==> src/rtl/i2s_tx_frame_pkg.sv <==
// Shared constants and frame type for the I2S/TDM frame transmitter.
// Defaults describe the 2ch/24b PMOD DAC output path.
package i2s_tx_frame_pkg;

  localparam int I2S_SAMPLE_WIDTH = 24;
  localparam int I2S_SLOT_WIDTH   = 24;
  localparam int I2S_NUM_CH       = 2;
  localparam int I2S_FIFO_DEPTH   = 4;
  localparam int I2S_MCLK_DIV     = 2;
  localparam int I2S_SCLK_DIV     = 4;

  typedef logic [I2S_NUM_CH*I2S_SAMPLE_WIDTH-1:0] i2s_frame_t;

endpackage

==> src/rtl/i2s_frame_fifo.sv <==
// Synchronous frame FIFO with occupancy count and async active-high reset.
// Push when full or pop when empty is ignored; no pass-through.
module i2s_frame_fifo
  import i2s_tx_frame_pkg::*;
#(
  parameter int WIDTH = I2S_NUM_CH*I2S_SAMPLE_WIDTH,
  parameter int DEPTH = I2S_FIFO_DEPTH
) (
  input  logic                     clk,
  input  logic                     rst,
  input  logic                     push,
  input  logic [WIDTH-1:0]         push_data,
  input  logic                     pop,
  output logic [WIDTH-1:0]         pop_data,
  output logic                     full,
  output logic                     empty,
  output logic [$clog2(DEPTH):0]   fill
);

  localparam int AW = $clog2(DEPTH);
  localparam logic [AW:0] DEPTH_V = (AW+1)'(DEPTH);

  logic [WIDTH-1:0] mem [DEPTH];
  logic [AW-1:0]    wr_ptr;
  logic [AW-1:0]    rd_ptr;
  logic             do_push;
  logic             do_pop;

  assign full     = (fill == DEPTH_V);
  assign empty    = (fill == '0);
  assign do_push  = push && !full;
  assign do_pop   = pop && !empty;
  assign pop_data = mem[rd_ptr];

  // pointer and occupancy tracking; pointers wrap naturally (power-of-two depth)
  always_ff @(posedge clk or posedge rst) begin
    if (rst) begin
      wr_ptr <= '0;
      rd_ptr <= '0;
      fill   <= '0;
    end else begin
      if (do_push) wr_ptr <= wr_ptr + 1'b1;
      if (do_pop)  rd_ptr <= rd_ptr + 1'b1;
      if (do_push && !do_pop)      fill <= fill + 1'b1;
      else if (do_pop && !do_push) fill <= fill - 1'b1;
    end
  end

  // frame storage; contents are don't-care while empty
  always_ff @(posedge clk) begin
    if (do_push) mem[wr_ptr] <= push_data;
  end

endmodule

==> src/rtl/i2s_tx_frame.sv <==
// I2S/TDM frame transmitter: FIFO, MCLK/SCLK/LRCK generation, MSB-first serialiser.
// Build option I2S_TX_HOLD_LAST_EN: repeat last fetched frame on underrun.
module i2s_tx_frame
  import i2s_tx_frame_pkg::*;
#(
  parameter int SAMPLE_WIDTH = I2S_SAMPLE_WIDTH,
  parameter int SLOT_WIDTH   = I2S_SLOT_WIDTH,
  parameter int NUM_CH       = I2S_NUM_CH,
  parameter int FIFO_DEPTH   = I2S_FIFO_DEPTH,
  parameter int MCLK_DIV     = I2S_MCLK_DIV,
  parameter int SCLK_DIV     = I2S_SCLK_DIV
) (
  input  logic                           clk_in,
  input  logic                           rst_in,
  input  logic [NUM_CH*SAMPLE_WIDTH-1:0] frame_in,
  input  logic                           frame_valid_in,
  output logic                           frame_ready_out,
  output logic [$clog2(FIFO_DEPTH):0]    fill_out,
  output logic                           underrun_out,
  output logic                           mclk_out,
  output logic                           sclk_out,
  output logic                           lrck_out,
  output logic                           sdin_out
);

  localparam int FB = NUM_CH*SLOT_WIDTH;
  localparam int FW = NUM_CH*SAMPLE_WIDTH;
  localparam int DW = $clog2(SCLK_DIV) + 1;
  localparam int BW = $clog2(FB);

  localparam logic [DW-1:0] DIV_MAX  = DW'(SCLK_DIV-1);
  localparam logic [DW-1:0] S_HALF   = DW'(SCLK_DIV/2);
  localparam logic [DW-1:0] M_DIV    = DW'(MCLK_DIV);
  localparam logic [DW-1:0] M_HALF   = DW'(MCLK_DIV/2);
  localparam logic [BW-1:0] BIT_MAX  = BW'(FB-1);
  localparam logic [BW-1:0] BIT_HALF = BW'(FB/2);
  localparam logic [BW-1:0] BIT_ONE  = BW'(1);

  logic [DW-1:0] div_cnt;
  logic [DW-1:0] div_nxt;
  logic [BW-1:0] bit_cnt;
  logic [BW-1:0] bit_nxt;
  logic [FB-1:0] shreg;
  logic [FB-1:0] shreg_nxt;
  logic [FB-1:0] slots;
  logic [FW-1:0] head;
  logic [FW-1:0] src;
  logic          full;
  logic          empty;
  logic          wrap;
  logic          fetch;
  logic          pop;

  i2s_frame_fifo #(
    .WIDTH (FW),
    .DEPTH (FIFO_DEPTH)
  ) u_fifo (
    .clk       (clk_in),
    .rst       (rst_in),
    .push      (frame_valid_in),
    .push_data (frame_in),
    .pop       (pop),
    .pop_data  (head),
    .full      (full),
    .empty     (empty),
    .fill      (fill_out)
  );

  assign frame_ready_out = !full && !rst_in;

`ifdef I2S_TX_HOLD_LAST_EN
  logic [FW-1:0] last_frame;

  // remember the most recent frame actually taken from the FIFO
  always_ff @(posedge clk_in or posedge rst_in) begin
    if (rst_in)   last_frame <= '0;
    else if (pop) last_frame <= head;
  end

  assign src = empty ? last_frame : head;
`else
  assign src = empty ? '0 : head;
`endif

  // divider/bit-counter steps, fetch strobe and slot layout of the next frame
  always_comb begin
    wrap    = (div_cnt == DIV_MAX);
    div_nxt = wrap ? '0 : div_cnt + 1'b1;
    bit_nxt = (bit_cnt == BIT_MAX) ? '0 : bit_cnt + 1'b1;
    fetch   = wrap && (bit_nxt == BIT_ONE);
    pop     = fetch && !empty;
    slots   = '0;
    for (int k = 0; k < NUM_CH; k++) begin
      slots[FB-1-k*SLOT_WIDTH -: SAMPLE_WIDTH] =
        src[k*SAMPLE_WIDTH +: SAMPLE_WIDTH];
    end
    shreg_nxt = fetch ? slots : {shreg[FB-2:0], 1'b0};
  end

  // clocks every cycle; serial state only on the SCLK falling edge
  always_ff @(posedge clk_in or posedge rst_in) begin
    if (rst_in) begin
      div_cnt      <= '0;
      bit_cnt      <= '0;
      shreg        <= '0;
      sclk_out     <= 1'b0;
      mclk_out     <= 1'b0;
      lrck_out     <= 1'b0;
      sdin_out     <= 1'b0;
      underrun_out <= 1'b0;
    end else begin
      div_cnt      <= div_nxt;
      sclk_out     <= (div_nxt >= S_HALF);
      mclk_out     <= ((div_nxt % M_DIV) >= M_HALF);
      underrun_out <= fetch && empty;
      if (wrap) begin
        bit_cnt  <= bit_nxt;
        lrck_out <= (bit_nxt >= BIT_HALF);
        shreg    <= shreg_nxt;
        sdin_out <= shreg_nxt[FB-1];
      end
    end
  end

endmodule

==> config.mk <==
export PLATFORM = ihp-sg13g2
export DESIGN_NAME = i2s_tx_frame
export DESIGN_NICKNAME = d
export VERILOG_FILES = /design/src/rtl/i2s_tx_frame_pkg.sv /design/src/rtl/i2s_frame_fifo.sv /design/src/rtl/i2s_tx_frame.sv
export SDC_FILE = /design/constraint.sdc
export NUM_CORES = 1
export LEC_CHECK = 0
export ABC_AREA = 0
export BUFFER_PORTS_ARGS = -buffer_cell sg13g2_buf_2
export CAP_MARGIN = 25
export CORE_UTILIZATION = 45
export DETAILED_ROUTE_END_ITERATION = 8
export PLACE_DENSITY_LB_ADDON = 0.2
export REMOVE_ABC_BUFFERS = 1
export SYNTH_ARGS = -nofsm -noshare
export SYNTH_HDL_FRONTEND = slang
export SYNTH_HIERARCHICAL = 1
export SYNTH_SLANG_ARGS = --single-unit
==> constraint.sdc <==
create_clock -name clk_in -period 3.6 [get_ports clk_in]
set_input_delay 0.36 -clock clk_in [delete_from_list [all_inputs] [get_ports clk_in]]
set_output_delay 0.36 -clock clk_in [all_outputs]
set_load 0.005 [all_outputs]
==> flow_summary.json, run 1 <==
{
  "clock-sinks": 259,
  "hold_ws_ns": 0.273,
  "grt_overflow": 0,
  "drc": 0,
  "netlist.top_cell.by_area": "dfrbpq_1",
  "nNetsFinal": 1135,
  "grt_pass1_vias": 7312,
  "gp_congestion": 0.462,
  "drv_fanout": 0,
  "drive_gt1_frac": 0.109,
  "die_w_microns": 254,
  "cellPowerDensity_nw_per_um2": 408,
  "h-tree-depth": 3,
  "vias_per_cell": 5.82,
  "dpl.hpwl_mm": 23.3,
  "cts-hold-fix-buffers": 0,
  "port_buffers": 59,
  "p_leak_nw": 1540,
  "setup_viol": 0,
  "drtIter0Drc": 175,
  "netlist.area_leader.share": 0.585,
  "crit_buf_inv": 2,
  "hold_viol": 0,
  "synthDistinctLibCells": 32,
  "ys_seq_elements": 259,
  "crit_fanout": 8,
  "antennaDiodeCount": 0,
  "min_period_over_period": 0.502,
  "numCtsBuffers": 42,
  "crit_path_end_kind": "register",
  "cts_setup_buffers": 0,
  "firstDrtPassIters": 4,
  "crit_arrival_ns": 1.99,
  "vias": 6347,
  "num_rows": 57,
  "outcome": "completed",
  "required_ns": 3.78,
  "postSynthAreaPerCell_sq_um": 28.2,
  "crit_path_top_delay_cell": "buf_1",
  "cts_tree": "done",
  "die_area_sq_um": 64800,
  "min_path_type": "primary input to register",
  "finalSetupTns_ns": 0,
  "critPathKind": "register to register",
  "antenna_found_initial": 0,
  "path_clk_slew_ns": 0.02,
  "synthTopCellsByArea": "dfrbpq_1 59%, mux2_1 24%, mux4_1 8.4%",
  "syn_to_final_growth_pct": 17.5,
  "seq_area_frac_synth": 0.585,
  "fin_crit_ns": 1.81,
  "cpMostUsedCell": "mux2_1",
  "worst_pin_slew_ns": 0.484,
  "rsz0062_at_grt": "false",
  "ctsResizeCount": 0,
  "cts_root_buf": "buf_8",
  "ys.flop_type": "dfrbpq_1",
  "startpoint_type": "register",
  "clock_latency_ns": 0.30,
  "crit_chain": "buf_2 > buf_1 > mux4_1 > nor2b_1 > mux2_1 > mux2_1",
  "ant_nets": 0,
  "irDropWorstVdd_v": 0.00421,
  "syn-instance-count": 769,
  "fp.dieH_microns": 254,
  "drv_cap": 0,
  "cts.path.max_buffers": 3,
  "initial_utilization": 0.460,
  "tapCellCount": 0,
  "syn-cell-area_sq_um": 21700,
  "core_sq_um": 47200,
  "track_usage": 0.0661,
  "slew-limit-headroom": 0.807,
  "finalClockSkew_ns": 0.00638,
  "routedWlPerCell_microns": 29.3,
  "fmax_mhz": 553,
  "grt_max_degree": 9,
  "wirelength_mm": 31.9,
  "synth_common_cells": "289 x mux2_1, 259 x dfrbpq_1, 51 x nor2b_1",
  "boundaryPins": 60,
  "yosysWarnings": 4,
  "cp_top_family": "buffers and inverters",
  "max_stage_delay_ns": 0.40,
  "synth.most_common_cell": "mux2_1",
  "grt_pass1_wl_mm": 50.5,
  "slew_viol_final": 0
}
cell usage in the layout, fill, tap and decap left out, drive strengths merged:
cell type	instances
and3	1
nor4	1
a221oi	1
nand3b	2
nand3	3
nor2b	51
tiehi	192
a21oi	4
xor2	3
nand2b	5
or3	1
buf	185
inv	5
mux4	48
and2	2
o21ai	6
nor2	7
nand2	8
mux2	289
nor3	8
xnor2	6
and4	1
dfrbpq	259
or2	1
a21o	1
where the power goes:
group / internal, mW / switching (mW)
clock network: 1.83 / 0.872
logic: 1.25 / 0.639
registers: 5.43 / 0.382
logic make-up (layout without fill, tap and decap cells):
| group | after synthesis | after routing | share of synthesized area |
|---|---|---|---|
| multiplexers | 337 | 337 | 0.326 |
| flip-flops | 259 | 259 | 0.585 |
| AND/OR/NAND/NOR | 91 | 91 | 0.0403 |
| buffers and inverters | 60 | 190 | 0.0364 |
| AO/OA/AOI/OAI | 12 | 12 | 0.00544 |
| XOR/XNOR | 9 | 9 | 0.00603 |
| other | 1 | 192 | 0.000335 |
through the flow:
| step | area (sq um) | cells | utilization | setup slack [ns] | total power, mW |
|---|---|---|---|---|---|
| 2_1_floorplan | 22300 | 905 | - | 0.865 | 7.38 |
| 3_5_place_dp | 23400 | 1040 | 0.496 | 1.73 | 7.75 |
| 3_3_place_gp | 23400 | 1040 | 0.496 | 1.74 | 7.72 |
| 5_1_grt | 25500 | 1090 | 0.540 | 1.65 | 10.8 |
| 6_report | 25500 | 1090 | 0.540 | 1.79 | 10.4 |
| 4_1_cts | 25500 | 1090 | 0.540 | 1.76 | 10.5 |
state kept, by name, summed over array words and instances (netlist names):
| signal | cells |
|---|---|
| div_cnt | 3 |
| lrck_out | 1 |
| u_fifo/fill | 3 |
| underrun_out | 1 |
| u_fifo/mem | 192 |
| u_fifo/wr_ptr | 2 |
| sclk_out | 1 |
| u_fifo/rd_ptr | 2 |
| bit_cnt | 6 |
| sdin_out | 1 |
| shreg | 47 |
worst paths after layout:
path                             startpoint          endpoint  slack (ns)  cells past startpoint
max in group asynchronous            rst_in         shreg[33]        2.39                      5
min in group asynchronous            rst_in         shreg[44]        0.43                      2
hold / removal                  frame_in[4]  u_fifo/mem[0][4]        0.27                      2
setup reg to reg           u_fifo/rd_ptr[0]         shreg[13]        1.79                      6
hold reg to reg                    lrck_out          lrck_out        0.28                      2
setup / recovery           u_fifo/rd_ptr[0]         shreg[13]        1.79                      6
area by class of cell:
cell class / instances / area, sq um
clock buffer: 50 / 2070
fill: 2408 / 21700
inverter: 5 / 27.2
multi-input combinational: 449 / 8190
sequential: 259 / 12700
tie: 192 / 1390
timing repair buffer: 135 / 1090
metal layers:
layer / GRT usage / vias up / wire length (microns)
Metal1: - / 3500 / -
Metal4: 0 / 0 / 39
Metal5: 0 / - / 0
Metal3: 0.116 / 7 / 15600
Metal2: 0.151 / 2840 / 16300
Note: power is estimated with default switching activity, not from simulation.
==> run 2: changes to the inputs <==
Clock period 3.6 ns to 1.7 ns, I/O delays scaled along.
==> run 2 against run 1 <==
  * Worst hold slack got worse by 0.19 ns
  * Flip-flop and latch count is the same
  * Cell area grew 1.4%
  * Core utilization increased by 0.73 points
  * Clock-buffer cell count stayed put
  * Total power grew 110%
  * Critical endpoint is now u_fifo/fill[2]
  * Largest power group unchanged
==> flow_summary.json, run 2 (synthesis results as in run 1) <==
{
  "wirelength_mm": 32.6,
  "min_period_over_period": 0.875,
  "slew-limit-headroom": 0.856,
  "finalClockSkew_ns": 0.00997,
  "startpoint": "bit_cnt[0]",
  "largest_reg_flops": 192,
  "grt_pass1_vias": 7434,
  "hold_viol": 0,
  "path_clk_slew_ns": 0.03,
  "dpl.hpwl_mm": 24.0,
  "numCtsBuffers": 42,
  "drv_fanout": 0,
  "fin_crit_ns": 1.49,
  "n_fill_cell": 2386,
  "grt_pass1_wl_mm": 50.8,
  "min_path_type": "primary input to register",
  "cellPowerDensity_nw_per_um2": 859,
  "track_usage": 0.0667,
  "crit_fanout": 7,
  "drv_cap": 0,
  "mostFrequentLayoutCells": "289 x mux2_1, 259 x dfrbpq_1, 192 x tiehi, 83 x buf_2, 65 x buf_1",
  "critPathKind": "register to register",
  "cts.path.max_buffers": 3,
  "final_common_cell": "mux2_1",
  "multi_input_area_sq_um": 8190,
  "top_register": "u_fifo/mem",
  "vias_per_cell": 5.82,
  "seq_area_sq_um": 12700,
  "switchingPower_mw": 4.07,
  "cts-hold-fix-buffers": 0,
  "p_leak_nw": 1530,
  "die_w_microns": 254,
  "slew_viol_final": 0,
  "vias": 6473,
  "num_rows": 57,
  "top_regs": "u_fifo/mem (192), shreg (47), bit_cnt (6)",
  "drtIter0Drc": 219,
  "drive_gt1_frac": 0.137,
  "final_core_util": 0.547,
  "swShare": 0.184,
  "drc": 0,
  "antennaDiodeCount": 0,
  "rsz0062_at_grt": "false",
  "finalSetupTns_ns": 0,
  "cts_setup_buffers": 0,
  "startpoint_type": "register",
  "p_clk_frac": 0.259,
  "final_cell_area_sq_um": 25800,
  "cts_tree": "done",
  "p_int_mw": 18.1,
  "irDropWorstVdd_v": 0.0116,
  "setup_viol": 0,
  "placed_area_sq_um": 23700,
  "syn_to_final_growth_pct": 19.0,
  "die_area_sq_um": 64800,
  "nNetsFinal": 1158,
  "boundaryPins": 60,
  "crit_arrival_ns": 1.64,
  "tapCellCount": 0,
  "required_ns": 1.86,
  "h-tree-depth": 3,
  "ant_nets": 0,
  "crit_path_end_kind": "register",
  "clock_latency_ns": 0.31,
  "ctsResizeCount": 0,
  "outcome": "completed",
  "initial_utilization": 0.460,
  "fp.dieH_microns": 254,
  "port_buffers": 59,
  "seq_power_share": 0.553,
  "grt_max_degree": 9,
  "hp-start": "frame_in[28]",
  "p_comb_frac": 0.188,
  "clock-sinks": 259,
  "routedWlPerCell_microns": 29.3,
  "cts_root_buf": "buf_8",
  "timing.rr.start": "bit_cnt[0]",
  "gp_congestion": 0.464,
  "grt_overflow": 0,
  "fmax_mhz": 672,
  "antenna_found_initial": 0,
  "core_sq_um": 47200,
  "firstDrtPassIters": 4,
  "worst_pin_slew_ns": 0.361
}
## run 2: worst paths after layout
kind | to | slack [ns] | cells past startpoint
max | u_fifo/fill[2] | 0.21 | 6
min | u_fifo/mem[1][28] | 0.08 | 2
max reg2reg | u_fifo/fill[2] | 0.21 | 6
min reg2reg | shreg[0] | 0.29 | 2
max in group asynchronous | shreg[0] | 1.01 | 4
min in group asynchronous | u_fifo/fill[0] | 0.25 | 2
## run 2: cell type report
class | count | share of cell area
Clock buffer | 50 | 0.0803
Inverter | 5 | 0.00105
Tie cell | 192 | 0.0540
Timing Repair Buffer | 158 | 0.0555
Multi-Input combinational cell | 449 | 0.317
Sequential cell | 259 | 0.492
## run 2: power by group through the flow
stage / clock [mW] / sequential, mW / combinational, mW
after floorplan: 0 / 12.1 / 3.49
after global placement: 0 / 12.3 / 4.15
after detailed placement: 0 / 12.4 / 4.20
after CTS: 5.79 / 12.3 / 4.24
after global routing: 6.02 / 12.5 / 4.54
final: 5.73 / 12.3 / 4.18
## run 2: stage by stage
| step | setup WS, ns | cells | power (mW) | hold slack, ns |
|---|---|---|---|---|
| finish | 0.212 | 1113 | 22.2 | 0.0791 |
| global route | 0.0724 | 1113 | 23.0 | 0.0439 |
| CTS | 0.193 | 1113 | 22.3 | 0.0495 |
| detailed placement | 0.195 | 1063 | 16.6 | 0.286 |
| global placement | 0.258 | 1063 | 16.5 | 0.278 |
| floorplan | -1.03 | 905 | 15.6 | 0.263 |
## run 2: worst max-delay path, stage by stage (launching register included)
cell and delay (ns):
dfrbpq_1 0.22, nor4_2 0.16, nand2_2 0.17, nor3_1 0.34, nor2b_1 0.19, and4_1 0.14
nor3_1 0.12
## run 2: layer usage
| layer | wire length [microns] | GRT usage | vias up |
|---|---|---|---|
| Metal1 | - | - | 3543 |
| Metal2 | 16500 | 0.149 | 2911 |
| Metal3 | 15900 | 0.120 | 19 |
| Metal4 | 165 | 0.000669 | 0 |
| Metal5 | 0 | 0 | - |
==> run 3: changes to the inputs <==
Settings changed: PLACE_DENSITY_LB_ADDON 0.2 to not set.
==> run 3 against run 2 <==
  * Critical path depth is 2 higher
  * Clock skew is 0.0038 ns lower
  * Die area stayed put
==> flow_summary.json, run 3 (synthesis results as in run 1) <==
{
  "core_sq_um": 47200,
  "startpoint_type": "register",
  "finalClockSkew_ns": 0.00614,
  "tapCellCount": 0,
  "vias_per_cell": 5.68,
  "fmax_mhz": 697,
  "ant_nets": 0,
  "final_cells": 1114,
  "metal2Wirelength_mm": 17.1,
  "grt_overflow": 0,
  "placed_cells": 1064,
  "vias": 6325,
  "outcome": "completed",
  "setup_viol": 0,
  "drtIter0Drc": 151,
  "fp.dieH_microns": 254,
  "worstSetupEndpoint": "u_fifo/fill[0]",
  "antenna_found_initial": 0,
  "h-tree-depth": 3,
  "p_leak_nw": 1530,
  "gp_congestion": 0.465,
  "initial_utilization": 0.460,
  "slew_viol_final": 0,
  "drv_cap": 0,
  "num_rows": 57,
  "largest_reg_flops": 192,
  "wl_metal3_mm": 15.3,
  "top_register": "u_fifo/mem",
  "crit_arrival_ns": 1.62,
  "startpoint": "bit_cnt[0]",
  "critPathKind": "register to register",
  "seq_power_share": 0.555,
  "rsz0062_at_grt": "false",
  "min_path_type": "primary input to register",
  "wl_metal4_microns": 43,
  "cts-hold-fix-buffers": 0,
  "firstDrtPassIters": 4,
  "numCtsBuffers": 42,
  "drc": 0,
  "track_usage": 0.0669,
  "dpl.hpwl_mm": 24.2,
  "drive_gt1_frac": 0.131,
  "grt_pass1_vias": 7338,
  "grt_pass1_wl_mm": 50.9,
  "routedWlPerCell_microns": 29.1,
  "required_ns": 1.88,
  "cts_setup_buffers": 0,
  "crit_fanout": 7,
  "swShare": 0.182,
  "wirelength_mm": 32.5,
  "p_comb_frac": 0.187,
  "hold_viol": 0,
  "rr_worst_depth": 8,
  "hp-start": "frame_in[3]",
  "switchingPower_mw": 4.04,
  "slew-limit-headroom": 0.876,
  "irDropWorstVdd_v": 0.0160,
  "multi_input_area_sq_um": 8190,
  "fin_crit_ns": 1.43,
  "min_period_over_period": 0.844,
  "grt_max_degree": 9,
  "mostFrequentLayoutCells": "289 x mux2_1, 259 x dfrbpq_1, 192 x tiehi, 79 x buf_2, 72 x buf_1",
  "drv_fanout": 0,
  "syn_to_final_growth_pct": 18.9,
  "boundaryPins": 60,
  "cts.path.max_buffers": 3,
  "r2r_slack_ns": 0.27,
  "ctsResizeCount": 0,
  "hold_ws_ns": 0.0806,
  "die_area_sq_um": 64800,
  "cts_tree": "done",
  "crit_path_end_kind": "register",
  "r2r_end": "u_fifo/fill[0]",
  "p_int_mw": 18.1,
  "top_regs": "u_fifo/mem (192), shreg (47), bit_cnt (6)",
  "cellPowerDensity_nw_per_um2": 859,
  "timing.rr.start": "bit_cnt[0]",
  "worst_pin_slew_ns": 0.311,
  "seq_area_sq_um": 12700,
  "nNetsFinal": 1159,
  "port_buffers": 59,
  "cts_root_buf": "buf_8",
  "path_clk_slew_ns": 0.03,
  "antennaDiodeCount": 0,
  "final_common_cell": "mux2_1",
  "p_clk_frac": 0.258,
  "clock-sinks": 259,
  "n_fill_cell": 2354,
  "clock_latency_ns": 0.30,
  "die_w_microns": 254
}
run 3: per-layer routing:
| layer | part of all wire | up-vias | GRT usage |
|---|---|---|---|
| Metal1 | - | 3547 | - |
| Metal2 | 0.53 | 2770 | 0.154 |
| Metal3 | 0.47 | 8 | 0.117 |
| Metal4 | 0.0013 | 0 | 0 |
| Metal5 | 0 | - | 0 |
run 3: critical path, stage by stage, from the launching register on:
cell and delay [ns]:
dfrbpq_1 0.21, nor4_2 0.16, nand2_2 0.15, nor3_1 0.29, buf_1 0.19, nand3_1 0.10, o21ai_1 0.05, nor3_1 0.05
a21o_1 0.11
run 3: power groups by stage:
stage	logic, mW	clock network [mW]	registers [mW]
floorplan	3.49	0	12.1
global placement	4.12	0	12.4
detailed placement	4.16	0	12.4
CTS	4.21	5.77	12.3
global route	4.51	6.01	12.5
finish	4.13	5.71	12.3
run 3: final cells by class:
| class | instances | share of cell area |
|---|---|---|
| Sequential cell | 259 | 0.492 |
| Tie cell | 192 | 0.0541 |
| Clock buffer | 50 | 0.0804 |
| Timing Repair Buffer | 159 | 0.0543 |
| Inverter | 5 | 0.00106 |
| Multi-Input combinational cell | 449 | 0.318 |
run 3: how the worst min path moves through the flow:
stage                        end  slack [ns]  cells after the start
6_report        u_fifo/mem[0][3]        0.08                      2
5_1_grt        u_fifo/mem[2][20]        0.05                      2
4_1_cts         u_fifo/mem[0][3]        0.05                      2
3_5_place_dp            shreg[0]        0.28                      2
3_3_place_gp            shreg[0]        0.28                      2
2_1_floorplan           shreg[0]        0.26                      2
run 3: stage by stage:
| stage | TNS, ns | setup WS (ns) | total power, mW | util | instance area (sq um) |
|---|---|---|---|---|---|
| 2_1_floorplan | -100.31 | -1.03 | 15.6 | - | 22300 |
| 3_3_place_gp | 0 | 0.298 | 16.5 | 0.503 | 23700 |
| 3_5_place_dp | 0 | 0.277 | 16.6 | 0.503 | 23700 |
| 4_1_cts | 0 | 0.265 | 22.3 | 0.547 | 25800 |
| 5_1_grt | 0 | 0.0658 | 23.0 | 0.547 | 25800 |
| 6_report | 0 | 0.265 | 22.1 | 0.547 | 25800 |
